===== src/rtl/seq_alu.sv =====
// seq_alu: registered, parametrised 8-op ALU with accumulate chaining and a
// multi-cycle shift-add multiplier.
//
// Ports
//   clk      rising-edge clock
//   rst      synchronous, active-high reset (priority over everything)
//   start    request, only sampled in IDLE
//   s        opcode, latched with start
//   a, b     operands, latched with start
//   acc_src  latched with start; 1 selects the acc register as operand A
//   busy     high while an op is in flight (EXEC or MUL)
//   done     one-cycle pulse, results valid
//   acc      result / low half of product
//   mulh     high half of product (written only by multiply)
//   flag     status byte {acc_ones, acc_zero, borrow, carry, a[0], a[msb], a_ones, a_zero}
module seq_alu #(
  parameter int WIDTH = 8
) (
  input  logic             clk,
  input  logic             rst,
  input  logic             start,
  input  logic [2:0]       s,
  input  logic [WIDTH-1:0] a,
  input  logic [WIDTH-1:0] b,
  input  logic             acc_src,
  output logic             busy,
  output logic             done,
  output logic [WIDTH-1:0] acc,
  output logic [WIDTH-1:0] mulh,
  output logic [7:0]       flag
);

  localparam int CW = $clog2(WIDTH);
  localparam logic [CW-1:0] LAST = CW'(WIDTH - 1);

  typedef enum logic [1:0] {IDLE, EXEC, MUL, DONE} state_t;

  // operation captured at the latch edge; inputs are don't-care afterwards
  typedef struct packed {
    logic [2:0]       op;
    logic [WIDTH-1:0] a;
    logic [WIDTH-1:0] b;
  } req_t;

  state_t             state, state_n;
  req_t               req, req_n;
  logic [CW-1:0]      cnt, cnt_n;
  logic [2*WIDTH-1:0] prod, prod_n;
  logic [WIDTH-1:0]   acc_n, mulh_n, res;
  logic [7:0]         flag_n;
  logic [WIDTH:0]     sum, diff, madd;

  function automatic logic [7:0] mkflag(logic [WIDTH-1:0] ea, logic [WIDTH-1:0] r,
                                        logic cy, logic bw);
    return {&r, ~|r, bw, cy, ea[0], ea[WIDTH-1], &ea, ~|ea};
  endfunction

  always_ff @(posedge clk) begin
    if (rst) begin
      state <= IDLE;
      req   <= '0;
      cnt   <= '0;
      prod  <= '0;
      acc   <= '0;
      mulh  <= '0;
      flag  <= '0;
    end else begin
      state <= state_n;
      req   <= req_n;
      cnt   <= cnt_n;
      prod  <= prod_n;
      acc   <= acc_n;
      mulh  <= mulh_n;
      flag  <= flag_n;
    end
  end

  always_comb begin
    state_n = state;
    req_n   = req;
    cnt_n   = cnt;
    prod_n  = prod;
    acc_n   = acc;
    mulh_n  = mulh;
    flag_n  = flag;
    res     = '0;
    sum     = {1'b0, req.a} + {1'b0, req.b};
    diff    = {1'b0, req.a} - {1'b0, req.b};
    // right-shift multiply: upper half accumulates, one product bit drops
    // into the lower half per step; after WIDTH steps prod = A*B
    madd    = {1'b0, prod[2*WIDTH-1:WIDTH]} + {1'b0, (req.b[cnt] ? req.a : '0)};

    case (state)
      IDLE: if (start) begin
        req_n.op = s;
        req_n.a  = acc_src ? acc : a;
        req_n.b  = b;
        if (s == 3'b111) begin
          state_n = MUL;
          cnt_n   = '0;
          prod_n  = '0;
        end else begin
          state_n = EXEC;
        end
      end
      EXEC: begin
        case (req.op)
          3'b000:  res = req.a & req.b;
          3'b001:  res = req.a | req.b;
          3'b010:  res = ~req.a;
          3'b011:  res = {req.a[WIDTH-2:0], 1'b0};
          3'b100:  res = {1'b0, req.a[WIDTH-1:1]};
          3'b101:  res = sum[WIDTH-1:0];
          3'b110:  res = diff[WIDTH-1:0];
          default: res = '0;
        endcase
        acc_n   = res;
        flag_n  = mkflag(req.a, res, (req.op == 3'b101) & sum[WIDTH],
                         (req.op == 3'b110) & diff[WIDTH]);
        state_n = DONE;
      end
      MUL: begin
        prod_n = {madd, prod[WIDTH-1:1]};
        cnt_n  = cnt + 1'b1;
        // partials stay internal; outputs change only on the final step
        if (cnt == LAST) begin
          {mulh_n, acc_n} = prod_n;
          flag_n  = mkflag(req.a, prod_n[WIDTH-1:0], 1'b0, 1'b0);
          cnt_n   = '0;
          state_n = DONE;
        end
      end
      DONE: state_n = IDLE;
      default: state_n = IDLE;
    endcase
  end

  // decoded from the state register only, so no input-to-output path
  assign busy = (state == EXEC) || (state == MUL);
  assign done = (state == DONE);

endmodule


===== config.mk =====
export PLATFORM = asap7
export DESIGN_NAME = seq_alu
export DESIGN_NICKNAME = d
export VERILOG_FILES = /design/src/rtl/seq_alu.sv
export SDC_FILE = /design/constraint.sdc
export NUM_CORES = 1
export LEC_CHECK = 0
export ABC_AREA = 0
export BUFFER_PORTS_ARGS = -buffer_cell BUFx2_ASAP7_75t_R
export CORE_MARGIN = 1
export CORE_UTILIZATION = 55
export CORNER = BC
export CTS_CLUSTER_DIAMETER = 25
export DETAILED_ROUTE_END_ITERATION = 10
export PLACE_DENSITY = 0.86
export RECOVER_POWER = 100
export SKIP_CTS_REPAIR_TIMING = 1
export SLEW_MARGIN = 25
export SYNTH_ARGS = -nofsm -noshare
export SYNTH_HDL_FRONTEND = slang
export SYNTH_SLANG_ARGS = --single-unit

===== constraint.sdc =====
# times in ps, capacitances in fF
create_clock -name clk -period 390 [get_ports clk]
set_input_delay 19.5 -clock clk [delete_from_list [all_inputs] [get_ports clk]]
set_output_delay 19.5 -clock clk [all_outputs]
set_load 10 [all_outputs]

# ---- Yosys cells after proc, flatten, opt, wreduce, memory -nomap -nowiden
# Cells that the tools add are included.
dict set report word_totals {
  reg_bits 64
  in_bits 23
  output_inout_bits 26
  word_cells 73
}
dict set report op_classes {
  n_addsub 4
  magnitude_cmp 1
  n_eq_ne 14
  n_mux 21
  bitwise 5
  n_reduce_logical 19
}
# operator n
set op_table {}
lappend op_table {{$pmux W8 S7} 1}
lappend op_table {{$mux W8} 5}
lappend op_table {{$mux W16} 2}
lappend op_table {{$pmux W16 S2} 1}
lappend op_table {{$pmux W8 S2} 2}
lappend op_table {{$reduce_and A8 Y1} 3}
lappend op_table {{$reduce_or A8 Y1} 3}
lappend op_table {{$add A8 B8 Y9} 2}
lappend op_table {{$eq A3 B3 Y1 const B} 5}
lappend op_table {{$mux W3} 3}
lappend op_table {{$sub A8 B8 Y9} 1}
lappend op_table {{$and A8 B8 Y8} 1}
lappend op_table {{$not A8 Y8} 1}
lappend op_table {{$or A8 B8 Y8} 1}
lappend op_table {{$pmux W2 S4} 1}
lappend op_table {{$reduce_and A2 Y1} 4}
lappend op_table {{$eq A3 B2 Y1 const B} 2}
lappend op_table {{$mux W2} 3}
lappend op_table {{$ne A2 B2 Y1 const B} 3}
lappend op_table {{$pmux W3 S2} 1}
lappend op_table {{$eq A2 B2 Y1 const B} 2}
lappend op_table {{$lt A3 B4 Y1 const B} 1}
lappend op_table {{$reduce_bool A2 Y1} 2}
lappend op_table {{$add A3 B1 Y3 const B} 1}
lappend op_table {{10 further kinds} 13}

# ---- Longest topological paths before layout
# Gate-level depths: netlist (run 1).
dict set report depth {
  ltp_word 8
  ltp_mapped 16
}

# ---- Worst setup path after synthesis (run 1)
# OpenSTA, ideal clock, no wires.
dict set report synth_path {
  path_type {register to register}
  startpoint {register req[6] in the netlist's numbering}
  endpoint {register mulh[6]}
  setup_ps 14.9
  t_arrival_ps 412.2
  required_time_ps 375.1
  slack_ps -37.1
  path_stages_with_launch 15
  path_buffers 1
  cell_sequence {DFFHQNx1 -> INVx1 -> OA211x2 -> OR3x1 -> BUFx3 -> AND3x1 -> FAx1 -> FAx1 -> OA211x2 -> AO21x1 -> AO33x2 -> OA211x2 -> AOI211x1 -> AND3x1 -> OR3x2}
}
dict set report synth_between {
  elab_chain_len 4
}
# item line
set synth_rtl {}
lappend synth_rtl {{start, declared} 46} ;# req_t req, req_n;
lappend synth_rtl {{start signal, assigned} 69} ;# req <= req_n;
lappend synth_rtl {{$bmux W1 S3} 91} ;# madd = {1'b0, prod[2*WIDTH-1:WIDTH]} + {1'b0, (req.b[cnt] ? req.a : '0)};
lappend synth_rtl {{$mux W1 (implied by the code)} 91}
lappend synth_rtl {{$mux W8} 91}
lappend synth_rtl {{$add A8 B8 Y9} 91}
lappend synth_rtl {{end signal, assigned} 73} ;# mulh <= mulh_n;
lappend synth_rtl {{end, declared} 29} ;# output logic [WIDTH-1:0] mulh,
# Every way passes these cells. The select of a mux whose other input is x is not followed.
# A chain may end at the register's enable or synchronous reset.

# ---- Worst setup path after layout (run 1)
dict set report layout_path {
  startpoint {register cnt[0]}
  endpoint {register mulh[7]}
}
dict set report layout_between {
  elab_chain_len 4
}
# item line
set layout_rtl {}
lappend layout_rtl {{start, declared} 47} ;# logic [CW-1:0] cnt, cnt_n;
lappend layout_rtl {{start signal, assigned} 70} ;# cnt <= cnt_n;
lappend layout_rtl {{$bmux W1 S3} 91}
lappend layout_rtl {{$mux W1 (implied by the code)} 91}
lappend layout_rtl {{$mux W8} 91}
lappend layout_rtl {{$add A8 B8 Y9} 91}
# Several ways; a longest one is shown, not always the timed one. The select of a mux whose other input is x is not followed.

==> results.toml, run 1 <==
[setup_path]
crit_type = "flip-flop to flip-flop"
worstRegToRegCells = 15
r2r-end = "mulh[7]"
cp-start-kind = "flip-flop"
crit_path_max_incr_delay_ps = 49
rr_startpoint = "cnt[0]"
cp_slowest_cell = "DFFHQNx1"
critPathBufInv = 3
r2r_slack_ps = 9
critPathTopFamily = "compound AO/OA/AOI/OAI gates"
cp.arrival_ps = 427
worstPathCellList = "BUFx3, INVx2, OA211x2, OR3x2, AND3x1, FAx1, BUFx3, AO211x2, AO22x1, NOR2x1, AND3x1, OR4x1, AO222x2, OA211x2, OR3x1"
cp.required_ps = 436
worstSetupEndpointType = "flip-flop"
crit_path_max_fanout = 5

[sta]
rsz0062_at_grt = "no"
worst_clock_skew_ps = 2.98
clock.fmax_mhz = 2630
setup_viol = 0
fin_crit_ps = 381
slew_headroom_pct = 54.6
worst_pin_slew_ps = 145
fin_setup_tns_ps = 0
fin_crit_sh_pct = 97.6
drv_slew = 0
finalHoldViolCount = 0

[yosys]
yosysUniqueCellTypes = 44
async_flop_share_pct = 0
syn_inst = 573
yosysWarnings = 1
synth_seq_area_share_pct = 26.2
syn_avg_cell_area_sq_um = 0.123
netlist_area_sq_um = 70.2
synth_flop_cell = "DFFHQNx1"
ys_seq_elements = 63
synthesis.nets = 603

[detailed_routing]
routedWlPerCell_um = 2.29
vias = 5685
via_per_inst = 8.01
totalWireLength_mm = 1.62
first_pass_iters = 4
drc = 0
antenna_left = 0
dr.first_iter.drc_count = 179

[min_path]
hold_end = "req[6]"
hp-class = "input port to flip-flop"
min_from = "b[6]"
hold_depth = 3

[power]
power_density_nw_per_um2 = 10800
p_total_mw = 0.844
p_leak_nw = 51.9
vdd_drop_max_v = 0.00792

[global_route]
grt_pass1_vias = 5117
overflow = 0
grt_pass1_wl_mm = 2.53
grt_max_degree = 38
grtUsageTotal_pct = 11.1

[floorplan]
io_pins = 49
start_util_pct = 56.5
num_rows = 41
die_x_um = 13.3
die_area_sq_um = 177
core_area_sq_um = 124
die_h_um = 13.3

[clocking]
cts_tree = "done"
clock_latency_ps = 48
cts_root_buf = "BUFx4"
cts_max_level = 3
clockBufferDepth = 2
clk_pin_slew_ps = 19
cts.sinks = 63
cts_buffers = 9

[run_status]
status = "finished, final reports clean"

[place]
io_buffers = 48
placed_area_sq_um = 74.6
gp_congestion = 0.601
hpwl_mm = 1.19

[layout]
finalInstanceArea_sq_um = 78.1
mostFrequentLayoutCells = "INVx1, DFFHQNx1, BUFx2"
antennaDiodeCount = 0
drive_gt1_share_pct = 42.4
syn_to_final_growth_pct = 11.3
num-nets-final = 653

[flow_run]
max_cap_violations = 0
==> through the flow <==
step | cells | hold slack, ps | worst slack (ps) | util [%]
CTS | 698 | -10.9 | 12.6 | 62.2
global route | 710 | 3.54 | 1.24 | 62.8
global placement | 682 | 40.5 | 14.8 | 60.0
floorplan | 573 | 30.6 | -13.8 | -
finish | 710 | 5.63 | 9.39 | 62.8
detailed placement | 682 | 40.8 | 9.25 | 60.0
==> cell families after synthesis <==
logic type                 Yosys count  share of synthesized area, %
buffers and inverters              111                          9.40
AOI/OAI and AO/OA                  152                          28.0
adders and majority gates           26                          5.58
xor gates and xnor gates            23                          5.25
DFF                                 63                          26.2
and+or+nand+nor                    198                          25.6
==> state kept, by name (all words and copies together), names as in the netlist <==
name / cells
req: 19
state: 2
acc: 8
flag: 8
mulh: 8
prod: 15
cnt: 3
==> worst max-delay path by stage <==
stage	from	to	slack, ps	cells past startpoint
2_1_floorplan	req[4]	mulh[6]	-14	15
3_5_place_dp	cnt[0]	mulh[7]	9	16
6_report	cnt[0]	mulh[7]	9	15
3_3_place_gp	cnt[2]	mulh[7]	15	16
5_1_grt	cnt[0]	mulh[7]	1	15
4_1_cts	cnt[0]	mulh[7]	13	16
==> final cells by class <==
type,instances,area [sq um]
Clock buffer,13,2.14
Timing Repair Buffer,84,6.50
Tap cell,82,2.39
Fill cell,595,46.2
Inverter,66,2.96
Sequential cell,63,18.4
Clock inverter,3,0.496
Multi-Input combinational cell,399,45.3
==> worst min-delay path, delay by kind of cell <==
kind | cells | cell delay [ps]
buffers and inverters | 1 | 10
AO/OA/AOI/OAI | 1 | 16
AND/OR/NAND/NOR | 1 | 9
==> routing by layer <==
metal	vias to the layer above	global-route usage, %	wire length, um
M6	0	0	0
M2	3108	24.3	551
M3	404	23.5	848
M1	2117	-	-
M4	56	3.74	184
M7	-	0	0
M5	0	2.69	39
==> synth_stat cells, types with 5 or more instances <==
cell type	number	area, sq um
OA211x2	42	4.90
MAJx2	19	2.49
AND3x1	31	2.71
AOI221x1	5	1.02
OR4x1	7	0.714
OA21x2	22	2.25
AOI22x1	5	0.729
OAI22x1	10	1.46
AO221x1	10	1.46
BUFx3	5	0.437
NOR2x1	34	2.97
NAND2x1	34	2.97
AOI211x1	16	2.80
AND4x1	7	0.714
XNOR2x2	17	2.73
AND2x2	28	2.45
FAx1	7	1.43
OR3x1	32	2.80
INVx1	64	2.80
DFFHQNx1	63	18.4
BUFx2	35	2.55
XOR2x2	6	0.962
AO32x1	7	0.816
AO21x1	16	1.40
OR2x2	14	1.22
==> power by group <==
| group | leakage (nW) | switching [mW] | internal (mW) |
|---|---|---|---|
| registers | 10.3 | 0.0198 | 0.266 |
| logic | 39.4 | 0.166 | 0.134 |
| clock network | 2.14 | 0.106 | 0.152 |
| total | 51.9 | 0.291 | 0.553 |
No activity file was read; power rests on OpenSTA's default activity.
==> run 2: changes to the inputs <==
CORE_MARGIN = 2   (was 1)
==> results.toml, run 2 (synthesized netlist as in run 1, its figures left out) <==
[power]
power_density_nw_per_um2 = 10400
vdd_drop_max_v = 0.00653
p_leak_nw = 51.3

[clocking]
cts_buffers = 9
cts_root_buf = "BUFx4"
clk_pin_slew_ps = 18
cts.sinks = 63
clock_latency_ps = 49
cts_max_level = 3
clockBufferDepth = 2
cts_tree = "done"

[layout]
final_common_cell = "BUFx2"
top_register = "req"
syn_to_final_growth_pct = 10.3
num-nets-final = 652
mostFrequentLayoutCells = "BUFx2, INVx1, DFFHQNx1"
drive_gt1_share_pct = 42.3
largest_reg_flops = 19
antennaDiodeCount = 0
finalInstanceArea_sq_um = 77.4
top_regs = "req x19, prod x15"

[floorplan]
die_x_um = 15.3
die_h_um = 15.3
die_area_sq_um = 234
io_pins = 49
start_util_pct = 56.5
core_area_sq_um = 124
num_rows = 41

[sta]
finalHoldViolCount = 0
fin_crit_ps = 380
slew_headroom_pct = 54.3
setup_viol = 0
rsz0062_at_grt = "no"
worst_clock_skew_ps = 3.94
worst_pin_slew_ps = 146
fin_crit_sh_pct = 97.5
drv_slew = 0
clock.fmax_mhz = 2630
fin_setup_tns_ps = 0

[run_status]
status = "finished, final reports clean"

[global_route]
grt_pass1_wl_mm = 2.58
grt_max_degree = 38
grt_pass1_vias = 5065
overflow = 0
grtUsageTotal_pct = 8.63

[detailed_routing]
drt-m2-wl_um = 558
dr.first_iter.drc_count = 271
antenna_left = 0
wl_m4_um = 226
totalWireLength_mm = 1.69
routedWlPerCell_um = 2.38
first_pass_iters = 4
via_per_inst = 7.99
drc = 0
vias = 5667
wl_m3_um = 854

[place]
io_buffers = 48
placed_area_sq_um = 74.7
hpwl_mm = 1.28
gp_congestion = 0.590

[setup_path]
crit_path_max_fanout = 5
worstSetupEndpointType = "flip-flop"
cp.arrival_ps = 426
r2r_slack_ps = 10
cp-start-kind = "flip-flop"
crit_type = "flip-flop to flip-flop"
cp.required_ps = 436

[min_path]
hp-class = "input port to flip-flop"

[flow_run]
max_cap_violations = 0
==> run 2: final timing paths <==
kind            from  endpoint  depth (start not counted)
min             a[6]   req[14]                          4
max reg2reg   cnt[2]   mulh[7]                         16
max           cnt[2]   mulh[7]                         16
min reg2reg  flag[7]   flag[7]                          1
==> run 2: critical path, stage by stage (launching register included) <==
cell and delay [ps]:
DFFHQNx1 50, AND2x2 22, OA211x2 27, AO21x1 19
NOR2x1 11, OR3x1 13, INVx1 9, FAx1 27
BUFx3 23, AO211x2 23, AO22x1 25, NOR2x1 11
AND3x1 13, OR4x1 28, AO222x2 31, OA211x2 23
OR3x1 19
==> run 2: area by class of cell <==
type / instances / area, sq um
clock buffer: 13 / 1.78
clock inverter: 3 / 0.248
fill: 607 / 46.9
inverter: 66 / 2.96
multi-input combinational: 399 / 45.3
sequential: 63 / 18.4
tap: 82 / 2.39
timing repair buffer: 83 / 6.42
==> run 2: metrics by stage <==
step	worst slack [ps]	hold WS, ps	power [mW]	util [%]	cells
floorplan	-13.8	30.6	0.553	-	573
global placement	15.3	40.4	0.586	60.1	683
detailed placement	6.43	40.8	0.590	60.1	683
CTS	7.96	-10.3	0.801	61.7	699
global route	0.718	0.329	0.823	62.3	709
finish	9.93	1.49	0.806	62.3	709
==> run 2: metal layers <==
metal	vias up	share of wire, %	track usage, %
M3	474	51	18.0
M6	0	0	0
M4	64	13	3.54
M2	3015	33	18.3
M1	2114	-	-
M5	0	3.0	2.04
M7	-	0	0
==> run 2: report_power, final <==
part	switching (mW)	internal, mW	total, mW	leakage (nW)
Clock	0.0983	0.120	0.218	1.68
Sequential	0.0198	0.267	0.286	10.3
Combinational	0.167	0.134	0.301	39.3
==> run 3: changes to the inputs <==
==> constraint.sdc (replaced) <==
# times in ps, capacitances in fF
create_clock -name clk -period 390 [get_ports clk]
set_input_delay 39 -clock clk [delete_from_list [all_inputs] [get_ports clk]]
set_output_delay 39 -clock clk [all_outputs]
set_load 10 [all_outputs]
==> results.toml, run 3 (synthesized netlist as in run 1, its figures left out) <==
[run_status]
status = "finished, final reports clean"

[sta]
fin_crit_sh_pct = 97.4
worst_pin_slew_ps = 146
slew_headroom_pct = 54.4
worst_clock_skew_ps = 4.12
clock.fmax_mhz = 2630
rsz0062_at_grt = "no"
drv_slew = 0
fin_crit_ps = 380
finalHoldViolCount = 0
setup_viol = 0

[clocking]
cts.sinks = 63
clk_pin_slew_ps = 18
cts_root_buf = "BUFx4"
clock_latency_ps = 49
cts_buffers = 9
cts_max_level = 3
clockBufferDepth = 2
cts_tree = "done"

[layout]
n_fill_cell = 617
top_register = "req"
mostFrequentLayoutCells = "INVx1, DFFHQNx1, BUFx2"
drive_gt1_share_pct = 41.3
largest_reg_flops = 19
finalInstanceArea_sq_um = 76.7
syn_to_final_growth_pct = 9.22
regArea_sq_um = 18.4
antennaDiodeCount = 0
top_regs = "req x19, prod x15"
num-nets-final = 642
multiInputGateArea_sq_um = 45.3

[place]
hpwl_mm = 1.28
placed_area_sq_um = 74.7
io_buffers = 48
gp_congestion = 0.590

[setup_path]
critPathBufInv = 2
crit_cells = 16
worstSetupEndpointType = "flip-flop"
critPathTopFamily = "compound AO/OA/AOI/OAI gates"
cp-start-kind = "flip-flop"
rr_startpoint = "cnt[2]"
cp.required_ps = 435
crit_path_max_fanout = 5
r2r_slack_ps = 10
cp_slowest_cell = "DFFHQNx1"
r2r-end = "mulh[7]"
worstPathCellList = "AND2x2, OA211x2, AO21x1, NOR2x1, OR3x1, INVx1, FAx1, BUFx3, AO211x2, AO22x1, NOR2x1, AND3x1, OR4x1, AO222x2, OA211x2, OR3x1"
crit_end = "mulh[7]"
crit_start = "cnt[2]"
crit_path_max_incr_delay_ps = 50
crit_type = "flip-flop to flip-flop"
cp.arrival_ps = 425
worstRegToRegCells = 16

[detailed_routing]
first_pass_iters = 4
routedWlPerCell_um = 2.39
via_per_inst = 7.97
drc = 0
vias = 5570
totalWireLength_mm = 1.67
dr.first_iter.drc_count = 239
antenna_left = 0

[power]
power.internal_mw = 0.519
p_sw_mw = 0.283
power_density_nw_per_um2 = 10500
vdd_drop_max_v = 0.00654
p_comb_share_pct = 37.2
pwr-share-seq_pct = 35.7
p_leak_nw = 50.9
p_total_mw = 0.803
netSwitchingFraction_pct = 35.3
p_clk_share_pct = 27.1

[floorplan]
start_util_pct = 56.5
die_area_sq_um = 234
num_rows = 41
core_area_sq_um = 124
die_h_um = 15.3
die_x_um = 15.3
io_pins = 49

[global_route]
grt_pass1_vias = 5065
grt_pass1_wl_mm = 2.58
grtUsageTotal_pct = 8.63
grt_max_degree = 38
overflow = 0

[min_path]
hp-class = "input port to flip-flop"

[flow_run]
max_cap_violations = 0
-- run 3: final cells by class --
cell class              instances  share of cell area (%)
well taps                      82                    3.12
clock inverters                 3                   0.323
flip-flops and latches         63                    24.0
inverters                      66                    3.86
repair buffers                 73                    7.41
clock buffers                  13                    2.32
multi-input cells             399                    59.0
-- run 3: worst min path at each step --
| stage | start | to | slack [ps] | depth (start not counted) |
|---|---|---|---|---|
| after floorplan | flag[7] | flag[7] | 39 | 1 |
| after global placement | flag[7] | flag[7] | 40 | 1 |
| after detailed placement | flag[7] | flag[7] | 41 | 1 |
| after CTS | b[0] | req[0] | 9 | 2 |
| after global routing | b[0] | req[0] | 7 | 2 |
| final | b[0] | req[0] | 10 | 2 |
-- run 3: per-layer routing --
| metal | wire [um] | share of wire, % | track usage, % | vias to the layer above |
|---|---|---|---|---|
| M7 | 0 | 0 | 0 | - |
| M6 | 0 | 0 | 0 | 0 |
| M5 | 52 | 3.1 | 2.04 | 0 |
| M4 | 219 | 13 | 3.54 | 55 |
| M3 | 841 | 50 | 18.0 | 431 |
| M1 | - | - | - | 2095 |
| M2 | 559 | 33 | 18.3 | 2989 |
-- run 3: worst reg2reg max path, stage by stage (launching register included) --
cell and delay, ps:
DFFHQNx1 50, AND2x2 23, OA211x2 27, AO21x1 19, NOR2x1 11, OR3x1 13
INVx1 9, FAx1 27, BUFx3 23, AO211x2 23, AO22x1 25, NOR2x1 11
AND3x1 14, OR4x1 28, AO222x2 31, OA211x2 23, OR3x1 19
-- run 3: power by group through the flow --
stage          clock network [mW]  logic [mW]  registers, mW
3_5_place_dp                    0       0.295          0.295
6_report                    0.218       0.299          0.286
2_1_floorplan                   0       0.266          0.287
5_1_grt                     0.227       0.307          0.287
3_3_place_gp                    0       0.291          0.294
4_1_cts                     0.219       0.296          0.286
-- run 3: stage by stage --
stage	std cells	TNS [ps]	setup WS, ps	hold WS, ps	util (%)
5_1_grt	699	0	0.718	7.21	61.7
6_report	699	0	10.2	10.0	61.7
4_1_cts	699	0	7.96	9.21	61.7
3_5_place_dp	683	0	6.43	40.8	60.1
3_3_place_gp	683	0	15.3	40.4	60.1
2_1_floorplan	573	-27.6	-13.8	39.1	-
